--- src/rtl/regfile_wb_arbiter_if.sv ---
// Write-back bus between result producers and the register file port.
// Forwarding lookup signals are present only when WB_FWD_EN is defined.
interface regfile_wb_arbiter_if #(
  parameter int DEPTH  = 4,
  parameter int DATA_W = 32,
  parameter int ADDR_W = 5
);
  localparam int CW = $clog2(DEPTH) + 1;

  logic              alu_valid;
  logic              alu_ready;
  logic [ADDR_W-1:0] alu_reg;
  logic [DATA_W-1:0] alu_data;
  logic              mem_valid;
  logic              mem_ready;
  logic [ADDR_W-1:0] mem_reg;
  logic [DATA_W-1:0] mem_data;
  logic              reg_write;
  logic [ADDR_W-1:0] w_reg0;
  logic [DATA_W-1:0] w_data;
  logic [CW-1:0]     fifo_count;
`ifdef WB_FWD_EN
  logic [ADDR_W-1:0] fwd_reg0;
  logic [ADDR_W-1:0] fwd_reg1;
  logic              fwd_hit0;
  logic              fwd_hit1;
  logic [DATA_W-1:0] fwd_data0;
  logic [DATA_W-1:0] fwd_data1;

  modport master (
    output alu_valid, alu_reg, alu_data,
    output mem_valid, mem_reg, mem_data,
    output fwd_reg0, fwd_reg1,
    input  alu_ready, mem_ready,
    input  reg_write, w_reg0, w_data,
    input  fifo_count,
    input  fwd_hit0, fwd_hit1,
    input  fwd_data0, fwd_data1
  );

  modport slave (
    input  alu_valid, alu_reg, alu_data,
    input  mem_valid, mem_reg, mem_data,
    input  fwd_reg0, fwd_reg1,
    output alu_ready, mem_ready,
    output reg_write, w_reg0, w_data,
    output fifo_count,
    output fwd_hit0, fwd_hit1,
    output fwd_data0, fwd_data1
  );
`else
  modport master (
    output alu_valid, alu_reg, alu_data,
    output mem_valid, mem_reg, mem_data,
    input  alu_ready, mem_ready,
    input  reg_write, w_reg0, w_data,
    input  fifo_count
  );

  modport slave (
    input  alu_valid, alu_reg, alu_data,
    input  mem_valid, mem_reg, mem_data,
    output alu_ready, mem_ready,
    output reg_write, w_reg0, w_data,
    output fifo_count
  );
`endif
endinterface

--- src/rtl/regfile_wb_arbiter.sv ---
// Register-file write-back arbiter: buffered ALU stream vs. prioritised loads.
// Optional WB_FWD_EN adds combinational forwarding lookups over in-flight values.
module regfile_wb_arbiter #(
  parameter int DEPTH      = 4,
  parameter int DATA_W     = 32,
  parameter int ADDR_W     = 5,
  parameter int STARVE_LIM = 3
) (
  input  logic clk,
  input  logic reset,
  input  logic flush,
  regfile_wb_arbiter_if.slave bus
);
  localparam int PW = (DEPTH < 2) ? 1 : $clog2(DEPTH);
  localparam int CW = $clog2(DEPTH) + 1;
  localparam int SW = (STARVE_LIM < 1) ? 1 : $clog2(STARVE_LIM + 1);

  logic [ADDR_W-1:0] r_qreg [DEPTH];
  logic [DATA_W-1:0] r_qdat [DEPTH];
  logic [PW-1:0]     r_wptr;
  logic [PW-1:0]     r_rptr;
  logic [CW-1:0]     r_count;
  logic [SW-1:0]     r_starve;
  logic              r_we;
  logic [ADDR_W-1:0] r_wsel;
  logic [DATA_W-1:0] r_wdat;

  logic              w_force;
  logic              w_alu_acc;
  logic              w_mem_acc;
  logic              w_alu_nz;
  logic              w_mem_nz;
  logic              w_empty;
  logic              w_push;
  logic              w_pop;
  logic              w_cut;
  logic              w_we_n;
  logic [ADDR_W-1:0] w_sel_n;
  logic [DATA_W-1:0] w_dat_n;
  logic [SW-1:0]     w_starve_n;

  assign w_empty   = (r_count == '0);
  assign w_force   = (r_starve == SW'(STARVE_LIM)) && !w_empty;
  assign w_alu_nz  = (bus.alu_reg != '0);
  assign w_mem_nz  = (bus.mem_reg != '0);

  assign bus.alu_ready = (r_count < CW'(DEPTH));
  assign bus.mem_ready = !w_force;

  assign w_alu_acc = bus.alu_valid && bus.alu_ready;
  assign w_mem_acc = bus.mem_valid && bus.mem_ready;

  always_comb begin
    w_pop      = 1'b0;
    w_cut      = 1'b0;
    w_we_n     = 1'b0;
    w_sel_n    = r_wsel;
    w_dat_n    = r_wdat;
    w_starve_n = r_starve;
    if (w_force) begin
      w_pop      = 1'b1;
      w_we_n     = 1'b1;
      w_sel_n    = r_qreg[r_rptr];
      w_dat_n    = r_qdat[r_rptr];
      w_starve_n = '0;
    end else if (w_mem_acc) begin
      // A register-0 load still burns a slot for starvation accounting
      w_we_n = w_mem_nz;
      if (w_mem_nz) begin
        w_sel_n = bus.mem_reg;
        w_dat_n = bus.mem_data;
      end
      if (w_empty)
        w_starve_n = '0;
      else if (r_starve != SW'(STARVE_LIM))
        w_starve_n = r_starve + 1'b1;
    end else if (!w_empty) begin
      w_pop      = 1'b1;
      w_we_n     = 1'b1;
      w_sel_n    = r_qreg[r_rptr];
      w_dat_n    = r_qdat[r_rptr];
      w_starve_n = '0;
    end else if (w_alu_acc && w_alu_nz) begin
      w_cut   = 1'b1;
      w_we_n  = 1'b1;
      w_sel_n = bus.alu_reg;
      w_dat_n = bus.alu_data;
    end
  end

  assign w_push = w_alu_acc && w_alu_nz && !w_cut;

  always_ff @(posedge clk or posedge reset) begin
    if (reset) begin
      r_wptr   <= '0;
      r_rptr   <= '0;
      r_count  <= '0;
      r_starve <= '0;
      r_we     <= 1'b0;
      r_wsel   <= '0;
      r_wdat   <= '0;
    end else if (flush) begin
      r_wptr   <= '0;
      r_rptr   <= '0;
      r_count  <= '0;
      r_starve <= '0;
      r_we     <= 1'b0;
    end else begin
      if (w_push)
        r_wptr <= r_wptr + 1'b1;
      if (w_pop)
        r_rptr <= r_rptr + 1'b1;
      r_count  <= r_count + CW'(w_push) - CW'(w_pop);
      r_starve <= w_starve_n;
      r_we     <= w_we_n;
      r_wsel   <= w_sel_n;
      r_wdat   <= w_dat_n;
    end
  end

  // Payload storage needs no reset: occupancy is tracked by r_count
  always_ff @(posedge clk) begin
    if (w_push && !flush) begin
      r_qreg[r_wptr] <= bus.alu_reg;
      r_qdat[r_wptr] <= bus.alu_data;
    end
  end

  assign bus.reg_write  = r_we;
  assign bus.w_reg0     = r_wsel;
  assign bus.w_data     = r_wdat;
  assign bus.fifo_count = r_count;

`ifdef WB_FWD_EN
  logic [ADDR_W-1:0] w_freg [2];
  logic              w_fhit [2];
  logic [DATA_W-1:0] w_fdat [2];

  assign w_freg[0] = bus.fwd_reg0;
  assign w_freg[1] = bus.fwd_reg1;

  // Scan oldest to youngest so later matches win, then the output stage
  always_comb begin
    for (int j = 0; j < 2; j++) begin
      w_fhit[j] = 1'b0;
      w_fdat[j] = '0;
      for (int i = 0; i < DEPTH; i++) begin
        if ((CW'(i) < r_count) &&
            (r_qreg[r_rptr + PW'(i)] == w_freg[j])) begin
          w_fhit[j] = 1'b1;
          w_fdat[j] = r_qdat[r_rptr + PW'(i)];
        end
      end
      if (r_we && (r_wsel == w_freg[j])) begin
        w_fhit[j] = 1'b1;
        w_fdat[j] = r_wdat;
      end
      if (w_freg[j] == '0) begin
        w_fhit[j] = 1'b0;
        w_fdat[j] = '0;
      end
    end
  end

  assign bus.fwd_hit0  = w_fhit[0];
  assign bus.fwd_hit1  = w_fhit[1];
  assign bus.fwd_data0 = w_fdat[0];
  assign bus.fwd_data1 = w_fdat[1];
`endif

endmodule

--- src/flat_wrapper.sv ---
// flat-port wrapper written by rule: the top's interface ports become plain ports
module regfile_wb_arbiter_flat 
#(
  parameter int DEPTH      = 4,
  parameter int DATA_W     = 32,
  parameter int ADDR_W     = 5,
  parameter int STARVE_LIM = 3
)
  (clk, reset, flush, bus_alu_valid, bus_alu_reg, bus_alu_data, bus_mem_valid, bus_mem_reg, bus_mem_data, bus_alu_ready, bus_mem_ready, bus_reg_write, bus_w_reg0, bus_w_data, bus_fifo_count);
  regfile_wb_arbiter_if #(.DEPTH(DEPTH), .DATA_W(DATA_W), .ADDR_W(ADDR_W)) bus_i ();
  input  logic clk;
  input  logic reset;
  input  logic flush;
  input wire logic [$bits(bus_i.alu_valid)-1:0] bus_alu_valid;
  input wire logic [$bits(bus_i.alu_reg)-1:0] bus_alu_reg;
  input wire logic [$bits(bus_i.alu_data)-1:0] bus_alu_data;
  input wire logic [$bits(bus_i.mem_valid)-1:0] bus_mem_valid;
  input wire logic [$bits(bus_i.mem_reg)-1:0] bus_mem_reg;
  input wire logic [$bits(bus_i.mem_data)-1:0] bus_mem_data;
  output wire logic [$bits(bus_i.alu_ready)-1:0] bus_alu_ready;
  output wire logic [$bits(bus_i.mem_ready)-1:0] bus_mem_ready;
  output wire logic [$bits(bus_i.reg_write)-1:0] bus_reg_write;
  output wire logic [$bits(bus_i.w_reg0)-1:0] bus_w_reg0;
  output wire logic [$bits(bus_i.w_data)-1:0] bus_w_data;
  output wire logic [$bits(bus_i.fifo_count)-1:0] bus_fifo_count;
  assign bus_i.alu_valid = bus_alu_valid;
  assign bus_i.alu_reg = bus_alu_reg;
  assign bus_i.alu_data = bus_alu_data;
  assign bus_i.mem_valid = bus_mem_valid;
  assign bus_i.mem_reg = bus_mem_reg;
  assign bus_i.mem_data = bus_mem_data;
  assign bus_alu_ready = bus_i.alu_ready;
  assign bus_mem_ready = bus_i.mem_ready;
  assign bus_reg_write = bus_i.reg_write;
  assign bus_w_reg0 = bus_i.w_reg0;
  assign bus_w_data = bus_i.w_data;
  assign bus_fifo_count = bus_i.fifo_count;
  regfile_wb_arbiter #(.DEPTH(DEPTH), .DATA_W(DATA_W), .ADDR_W(ADDR_W), .STARVE_LIM(STARVE_LIM)) u_core (.clk(clk), .reset(reset), .flush(flush), .bus(bus_i));
endmodule
--- config.mk ---
export PLATFORM = ihp-sg13g2
export DESIGN_NAME = regfile_wb_arbiter_flat
export DESIGN_NICKNAME = d
export VERILOG_FILES = /design/src/rtl/regfile_wb_arbiter_if.sv /design/src/rtl/regfile_wb_arbiter.sv /design/src/flat_wrapper.sv
export SDC_FILE = /design/constraint.sdc
export NUM_CORES = 1
export LEC_CHECK = 0
export BUFFER_PORTS_ARGS = -buffer_cell sg13g2_buf_2
export CAP_MARGIN = 15
export CORE_ASPECT_RATIO = 1.4
export CORE_MARGIN = 20
export CORE_UTILIZATION = 55
export DETAILED_ROUTE_END_ITERATION = 8
export GPL_TIMING_DRIVEN = 0
export PLACE_DENSITY = 0.78
export SLEW_MARGIN = 20
export SYNTH_ARGS = -nofsm -noshare
export SYNTH_HDL_FRONTEND = slang
export SYNTH_SLANG_ARGS = --single-unit
--- constraint.sdc ---
create_clock -name clk -period 1.4 [get_ports clk]
set_input_delay 0.21 -clock clk [delete_from_list [all_inputs] [get_ports clk]]
set_output_delay 0.21 -clock clk [all_outputs]
set_load 0.02 [all_outputs]
==> results_dict.tcl, run 1 <==
set metrics [dict create \
    final.setup_skew_ps 8.73 \
    insertion_delay_ps 380 \
    tritoncts "done" \
    synthesis.area_um2 17200 \
    finalCritPeriodShare 1.00 \
    outcome "finished with violations" \
    synth_commonest_cells "259 x mux2_1, 195 x dfrbpq_1, 37 x mux4_1, 15 x buf_4, 13 x buf_8" \
    cts_max_path_buffers 3 \
    drive_gt1_frac 0.262 \
    antenna_found_initial 0 \
    powerDensity_nw_per_um2 794 \
    startpoint_type "flip-flop" \
    synth.area.top_cells "dfrbpq_1 56%, mux2_1 27%, mux4_1 8.2%, buf_8 1.8%, buf_16 1.3%" \
    final_cells 1013 \
    critPathKind "flip-flop to flip-flop" \
    max_slew_margin 0.854 \
    grt_pass1_wl_um 52200 \
    coreArea_um2 30500 \
    gr-total-overflow 0 \
    drv_cap 0 \
    boundaryPins 122 \
    synth_seq_area_share 0.555 \
    drc 0 \
    drv_fanout 1 \
    std_cell_rows 54 \
    drt_first_pass_iters 4 \
    yosysTopAreaCellShare 0.555 \
    detail-route-antenna-nets 0 \
    numClockSinks 195 \
    hold_class "input port to flip-flop" \
    fmax_ghz 0.711 \
    yosysTopAreaCell "dfrbpq_1" \
    ys_types 33 \
    crit_arrival_ps 1650 \
    drt_wl_total_um 35300 \
    fp.dieH_um 249 \
    clk_transition_reported_paths_ps 30 \
    leakage_nw 715 \
    violations "fanout limit, setup timing" \
    cts_buffers 49 \
    nets 1091 \
    cts_hold_buf 0 \
    port_buffers 120 \
    htreeDepth 5 \
    required_ps 1650 \
    tightest_slew_ps 367 \
    syn_inst 607 \
    finalSetupTns_ps -19.4 \
    nWellTaps 0 \
    fin_crit_ps 1410 \
    rsz0062_at_grt "true" \
    start_util 0.564 \
    drtIter0Drc 350 \
    die_area_um2 47200 \
    cp_max_fo 8 \
    area_growth_pct 30.6 \
    synth-warning-count 1 \
    track_usage 0.0994 \
    finalSetupViolations 8 \
    ys.flop_type "dfrbpq_1" \
    first_global_vias 6741 \
    post-place-cells 920 \
    slew_viol_final 0 \
    die_w_um 189 \
    wire_per_inst_um 34.8 \
    dp_hpwl_um 26300 \
    hold_viol_final 0 \
    gp_congestion 0.548 \
    n_antenna_cell 0 \
    vias_per_cell 6.08 \
    via_count 6161 \
    syn_area_per_cell_um2 28.3 \
    worstSetupEndpointType "flip-flop" \
    max-vdd-ir-drop_uv 11100 \
    fin_ws_ps -5.53 \
    yosysMostFrequentCell "mux2_1" \
    grt_max_degree 17 \
    cts-root-buf "buf_8" \
    ys_ff_latch 195 \
]
[kinds of logic (layout without fill, tap and decap cells)]
| group | after synthesis | after routing | share of synthesized area |
|---|---|---|---|
| multiplexers | 296 | 296 | 0.355 |
| flip-flops | 195 | 195 | 0.555 |
| buffers and inverters | 57 | 316 | 0.0538 |
| AND/OR/NAND/NOR | 35 | 35 | 0.0199 |
| AO/OA/AOI/OAI | 21 | 21 | 0.0136 |
| XOR/XNOR | 2 | 2 | 0.00169 |
| other | 1 | 148 | 0.000422 |
[layer usage]
layer	GRT usage	routed length [um]	part of all wire
Metal4	0.00123	671	0.019
Metal2	0.271	20700	0.59
Metal3	0.141	13900	0.39
Metal5	0	6	0.00017
[placed cells by master, fill, tap and decap left out]
cell	instances
mux2_1	259
dfrbpq_1	191
tiehi	148
buf_2	130
buf_8	72
buf_1	53
mux4_1	37
buf_16	34
buf_4	17
inv_1	9
nor2_1	8
a221oi_1	7
o21ai_1	7
dfrbpq_2	4
nor3_1	3
a21oi_1	3
nand3_1	3
nand4_1	3
and3_1	3
or3_1	2
and2_1	2
a21oi_2	2
nand2_2	2
xnor2_1	2
nand2_1	2
nor2_2	1
inv_2	1
nor3_2	1
nand2b_2	1
a21o_1	1
nor4_1	1
nor2b_1	1
a22oi_1	1
nand3b_1	1
nand2b_1	1
[worst paths after layout]
path | startpoint | to | slack (ps) | depth (start not counted)
setup / recovery | u_core.bus.fifo_count[1] | u_core.r_qreg[0][0] | -6 | 10
max in group asynchronous | reset | u_core.r_rptr[1] | 360 | 5
setup reg to reg | u_core.bus.fifo_count[1] | u_core.r_qreg[0][0] | -6 | 10
min in group asynchronous | reset | u_core.bus.w_reg0[4] | 420 | 3
hold reg to reg | u_core.bus.w_reg0[2] | u_core.bus.w_reg0[2] | 320 | 1
hold / removal | bus_mem_valid | u_core.r_starve[1] | 40 | 3
[per-stage QoR]
stage | setup slack, ps | instance area [um2] | power (W) | utilization | hold WS [ps]
global placement | -322 | 19400 | 0.0123 | 0.635 | 307
floorplan | 75.3 | 18300 | 0.0117 | - | 299
finish | -5.53 | 22500 | 0.0178 | 0.737 | 44.3
detailed placement | -810 | 19700 | 0.0126 | 0.646 | 309
global route | -56.5 | 22500 | 0.0184 | 0.737 | 20.1
CTS | -7.42 | 22100 | 0.0178 | 0.724 | 21.2
[power by group]
group	switching (W)	internal [W]
clock network	0.00171	0.00340
logic	0.00103	0.00171
registers	0.000509	0.00947
total	0.00325	0.0146
[registers in the layout (all words and copies together), names as in the netlist]
signal                 cells
u_core.bus.reg_write       1
u_core.r_rptr              2
u_core.r_qreg             20
u_core.r_starve            2
u_core.bus.w_reg0          5
u_core.bus.fifo_count      3
u_core.r_qdat            128
u_core.r_wptr              2
u_core.bus.w_data         32
[repair_timing]
| item | in CTS | in global routing |
|---|---|---|
| setup endpoints to repair | 186 | 136 |
| setup buffers | 16 | 33 |
| resized for setup | 122 | 25 |
| pin swaps | 6 | 5 |
[critical path: stages (launching register included)]
cell	delay, ps
dfrbpq_2	190
buf_8	80
nor3_2	160
a221oi_1	140
buf_4	130
nand3b_1	50
buf_4	130
buf_16	80
buf_8	70
buf_8	90
mux2_1	170
[area by class of cell]
class                   count  area [um2]
flip-flops and latches    195        9560
fillers                  1157        8000
multi-input cells         354        6730
repair buffers            211        2570
clock buffers              49        1500
tie cells                 148        1070
plain buffers              46         978
inverters                   7        39.9
clock inverters             3        16.3
No activity file was read; power rests on OpenSTA's default activity.
==> run 2, diff against run 1 <==
--- a/config.mk
+++ b/config.mk
@@ -7,7 +7,7 @@
 export LEC_CHECK = 0
 export BUFFER_PORTS_ARGS = -buffer_cell sg13g2_buf_2
 export CAP_MARGIN = 15
-export CORE_ASPECT_RATIO = 1.4
+export CORE_ASPECT_RATIO = 0.75
 export CORE_MARGIN = 20
 export CORE_UTILIZATION = 55
 export DETAILED_ROUTE_END_ITERATION = 8
==> run 2 against run 1 <==
  * Non-clock buffer count increased by 5
  * Register-to-register slack worse by 60 ps
  * Die area fell by 0.12%
  * Sequential cell count unchanged
  * Worst setup slack got worse by 62 ps
  * The flow still finishes with violations (fanout limit, setup timing)
  * Largest cell class unchanged
  * Critical path depth decreased by 1
==> results_dict.tcl, run 2 (same netlist as run 1, synthesis figures left out) <==
set metrics [dict create \
    outcome "finished with violations" \
    violations "fanout limit, setup timing" \
    vias_per_cell 6.27 \
    hold_class "input port to flip-flop" \
    tritoncts "done" \
    htreeDepth 5 \
    startpoint_type "flip-flop" \
    drtIter0Drc 360 \
    coreArea_um2 30100 \
    slew_viol_final 0 \
    cp_max_fo 8 \
    hold_ws_ps 35.9 \
    crit_arrival_ps 1720 \
    clk_transition_reported_paths_ps 30 \
    boundaryPins 122 \
    grt_max_degree 17 \
    nets 1096 \
    tightest_slew_ps 338 \
    fp.dieH_um 193 \
    antenna_found_initial 0 \
    path_delay_family "buffers and inverters" \
    drive_gt1_frac 0.266 \
    powerDensity_nw_per_um2 780 \
    die_w_um 244 \
    nWellTaps 0 \
    numClockSinks 195 \
    drv_cap 0 \
    layout_common_cells "259 x mux2_1, 191 x dfrbpq_1, 148 x tiehi" \
    slowest_delay_ps 230 \
    fin_crit_ps 1470 \
    drt_first_pass_iters 4 \
    hold_viol_final 0 \
    track_usage 0.105 \
    total_power_w 0.0180 \
    insertion_delay_ps 370 \
    post-place-cells 921 \
    crit_chain "nor3_2 -> a221oi_1 -> buf_4 -> nand4_1 -> buf_8 -> buf_16 -> buf_16 -> buf_16 -> mux2_1" \
    cp_num_buf_inv 5 \
    area_growth_pct 34.3 \
    finalSetupViolations 70 \
    drc 0 \
    largest_reg_flops 128 \
    leakage_nw 682 \
    drt_wl_total_um 38800 \
    via_count 6381 \
    grt_pass1_wl_um 55300 \
    critPathKind "flip-flop to flip-flop" \
    drv_fanout 1 \
    start_util 0.572 \
    crit_cells 9 \
    top_register "u_core.r_qdat" \
    port_buffers 120 \
    fin_ws_ps -67.8 \
    gp_congestion 0.518 \
    n_antenna_cell 0 \
    gr-total-overflow 0 \
    worstSetupEndpointType "flip-flop" \
    cts_max_path_buffers 3 \
    std_cell_rows 39 \
    first_global_vias 6989 \
    final_cells 1018 \
    cpMostUsedCell "buf_16" \
    final_common_cell "mux2_1" \
    cts_buffers 49 \
    slowest_stage "dfrbpq_2" \
    hold_depth 3 \
    max-vdd-ir-drop_uv 12100 \
    reg2reg_depth 9 \
    final.setup_skew_ps 5.30 \
    dp_hpwl_um 26500 \
    max_slew_margin 0.865 \
    required_ps 1650 \
    rsz0062_at_grt "true" \
    fmax_ghz 0.681 \
    detail-route-antenna-nets 0 \
    fin_util 0.768 \
    die_area_um2 47200 \
    finalCritPeriodShare 1.05 \
    cts-root-buf "buf_8" \
    wire_per_inst_um 38.2 \
]
[run 2: timing repair]
action | in CTS | in global routing
setup buffers | 32 | 23
hold buffers | 0 | 0
setup endpoints to repair | 188 | 160
pin swaps | 7 | 5
gates resized for setup | 159 | 26
[run 2: final timing paths]
kind | start | end | slack (ps)
min in group asynchronous | reset | u_core.bus.w_data[20] | 250
worst min-delay path | bus_mem_valid | u_core.bus.fifo_count[2] | 40
worst min register to register | u_core.bus.w_data[28] | u_core.bus.w_data[28] | 310
worst max-delay path | u_core.bus.fifo_count[2] | u_core.r_qdat[3][22] | -70
max in group asynchronous | reset | u_core.bus.reg_write | 350
worst max register to register | u_core.bus.fifo_count[2] | u_core.r_qdat[3][22] | -70
[run 2: per-layer routing]
metal	global-route usage	up-vias	routed length, um
Metal5	0	-	0
Metal4	0.0000939	0	1210
Metal3	0.170	136	16900
Metal2	0.259	3117	20700
Metal1	-	3128	-
[run 2: layout make-up]
| class | instances | area [um2] |
|---|---|---|
| timing repair buffer | 220 | 3150 |
| buffer | 42 | 1030 |
| clock inverter | 3 | 16.3 |
| inverter | 7 | 39.9 |
| sequential | 195 | 9560 |
| tie | 148 | 1070 |
| clock buffer | 49 | 1500 |
| fill | 1009 | 6970 |
| multi-input combinational | 354 | 6730 |
[run 2: stage by stage]
step | area, um2 | worst slack [ps] | TNS, ps
6_report | 23100 | -67.8 | -2070
5_1_grt | 23100 | -160 | -11810
4_1_cts | 22800 | -24.9 | -592
3_5_place_dp | 19700 | -893 | -113650
3_3_place_gp | 19400 | -375 | -17350
2_1_floorplan | 18300 | 75.3 | 0
[run 2: worst min-delay path: cells and delay by family]
family,cells,cell delay [ps]
buffers and inverters,1,60
and+or+nand+nor,1,30
AOI/OAI and AO/OA,1,60
[run 2: power by group]
part	total, W	internal [W]	switching, W
sequential	0.0100	0.00947	0.000565
combinational	0.00286	0.00177	0.00108
clock	0.00513	0.00340	0.00173
==> run 3, diff against run 2 <==
--- a/config.mk
+++ b/config.mk
@@ -17,3 +17,4 @@
 export SYNTH_ARGS = -nofsm -noshare
 export SYNTH_HDL_FRONTEND = slang
 export SYNTH_SLANG_ARGS = --single-unit
+export TNS_END_PERCENT = 10
==> run 3 against run 2 <==
  * The run still ends with fanout limit, setup timing unresolved
  * Sequential cell count unchanged
  * Via count is 1.2% lower
  * Highest routed layer unchanged
  * Critical path type unchanged
  * Wire length fell by 1.6%
  * Die area did not move
  * Sequential power about the same
  * Global-route usage is essentially flat
==> results_dict.tcl, run 3 (same netlist as run 1, synthesis figures left out) <==
set metrics [dict create \
    port_buffers 120 \
    gp_congestion 0.518 \
    numClockSinks 195 \
    hold_viol_final 0 \
    largest_reg_flops 128 \
    postPlaceCellArea_um2 19700 \
    cts_max_path_buffers 3 \
    layout_common_cells "259 x mux2_1, 191 x dfrbpq_1, 148 x tiehi" \
    n_antenna_cell 0 \
    std_cell_rows 39 \
    finalInstanceArea_um2 22900 \
    drv_fanout 1 \
    clk_transition_reported_paths_ps 30 \
    coreArea_um2 30100 \
    fin_ws_ps -64.3 \
    max_slew_margin 0.863 \
    cts-root-buf "buf_8" \
    slew_viol_final 0 \
    drt_wl_total_um 38200 \
    finalSetupViolations 106 \
    die_area_um2 47200 \
    fin_crit_ps 1460 \
    finalSetupTns_ps -2920 \
    final.setup_skew_ps 6.13 \
    finalCritPeriodShare 1.05 \
    final_common_cell "mux2_1" \
    first_global_vias 7005 \
    die_w_um 244 \
    leakage_nw 685 \
    worstSetupEndpointType "flip-flop" \
    boundaryPins 122 \
    nWellTaps 0 \
    drive_gt1_frac 0.267 \
    area_growth_pct 33.3 \
    htreeDepth 5 \
    vias_per_cell 6.28 \
    insertion_delay_ps 370 \
    fillers 1044 \
    gr-total-overflow 0 \
    powerDensity_nw_per_um2 785 \
    nets 1082 \
    grt_max_degree 17 \
    track_usage 0.105 \
    hold_ws_ps 36.1 \
    drv_cap 0 \
    tritoncts "done" \
    hold_class "input port to flip-flop" \
    cts_buffers 49 \
    place_ws_ps -893 \
    crit_arrival_ps 1710 \
    startpoint_type "flip-flop" \
    start_util 0.572 \
    top_register "u_core.r_qdat" \
    drt_first_pass_iters 4 \
    critPathKind "flip-flop to flip-flop" \
    drtIter0Drc 352 \
    antenna_found_initial 0 \
    wire_per_inst_um 38.1 \
    via_count 6307 \
    outcome "finished with violations" \
    required_ps 1650 \
    detail-route-antenna-nets 0 \
    dp_hpwl_um 26500 \
    max-vdd-ir-drop_uv 12200 \
    total_power_w 0.0180 \
    cp_max_fo 8 \
    fmax_ghz 0.683 \
    fp.dieH_um 193 \
    drc 0 \
    rsz0062_at_grt "true" \
    grt_pass1_wl_um 55600 \
    violations "fanout limit, setup timing" \
    tightest_slew_ps 343 \
]
==> run 3: changes by cell type in the layout (fill, tap and decap cells not counted), sizes merged <==
cell  delta
buf     -14
==> run 3: power breakdown <==
group	internal (W)	switching, W
logic	0.00176	0.00108
registers	0.00947	0.000549
clock network	0.00340	0.00174
==> run 3: layout make-up <==
type,count,area (um2),share of cell area
buffer,46,1170,0.0510
clock buffer,49,1500,0.0656
clock inverter,3,16.3,0.000712
inverter,7,39.9,0.00174
multi-input combinational,354,6730,0.293
sequential,195,9560,0.417
tie,148,1070,0.0468
timing repair buffer,202,2840,0.124
==> run 3: worst max-delay path: stages (launching register included) <==
cell	delay [ps]
dfrbpq_2	190
buf_8	80
nor3_2	180
a221oi_1	150
buf_4	130
buf_2	90
nand2_2	40
buf_8	80
buf_16	80
buf_16	80
buf_16	70
mux2_1	160
==> run 3: per-layer routing <==
| metal | track usage | up-vias | wire (um) |
|---|---|---|---|
| Metal5 | 0 | - | 0 |
| Metal3 | 0.169 | 128 | 16500 |
| Metal4 | 0.000751 | 0 | 906 |
| Metal1 | - | 3102 | - |
| Metal2 | 0.261 | 3077 | 20800 |
==> run 3: path summary, 6_finish.rpt <==
check                                               from                  endpoint  slack, ps  cells past startpoint
worst max-delay path            u_core.bus.fifo_count[1]       u_core.r_qdat[2][5]        -60                     11
worst min-delay path                       bus_mem_valid  u_core.bus.fifo_count[2]         40                      3
worst max register to register  u_core.bus.fifo_count[1]       u_core.r_qdat[2][5]        -60                     11
worst min register to register     u_core.bus.w_data[28]     u_core.bus.w_data[28]        310                      1
max in group asynchronous                          reset      u_core.bus.reg_write        360                      6
min in group asynchronous                          reset     u_core.bus.w_data[20]        250                      3
==> run 3: stage by stage <==
step                      cells   util
after CTS                   994  0.752
after detailed placement    921  0.655
final                      1004  0.763
after global placement      874  0.644
after floorplan             754      -
after global routing       1004  0.763
==> run 3: repair_timing <==
action                                  in CTS  in global routing
setup buffers                               25                 11
hold buffers                                 0                  0
endpoints found under the hold margin        0                  0
endpoints found under the setup margin     188                164
pin swaps                                    7                  5
gates resized for setup                    151                 22
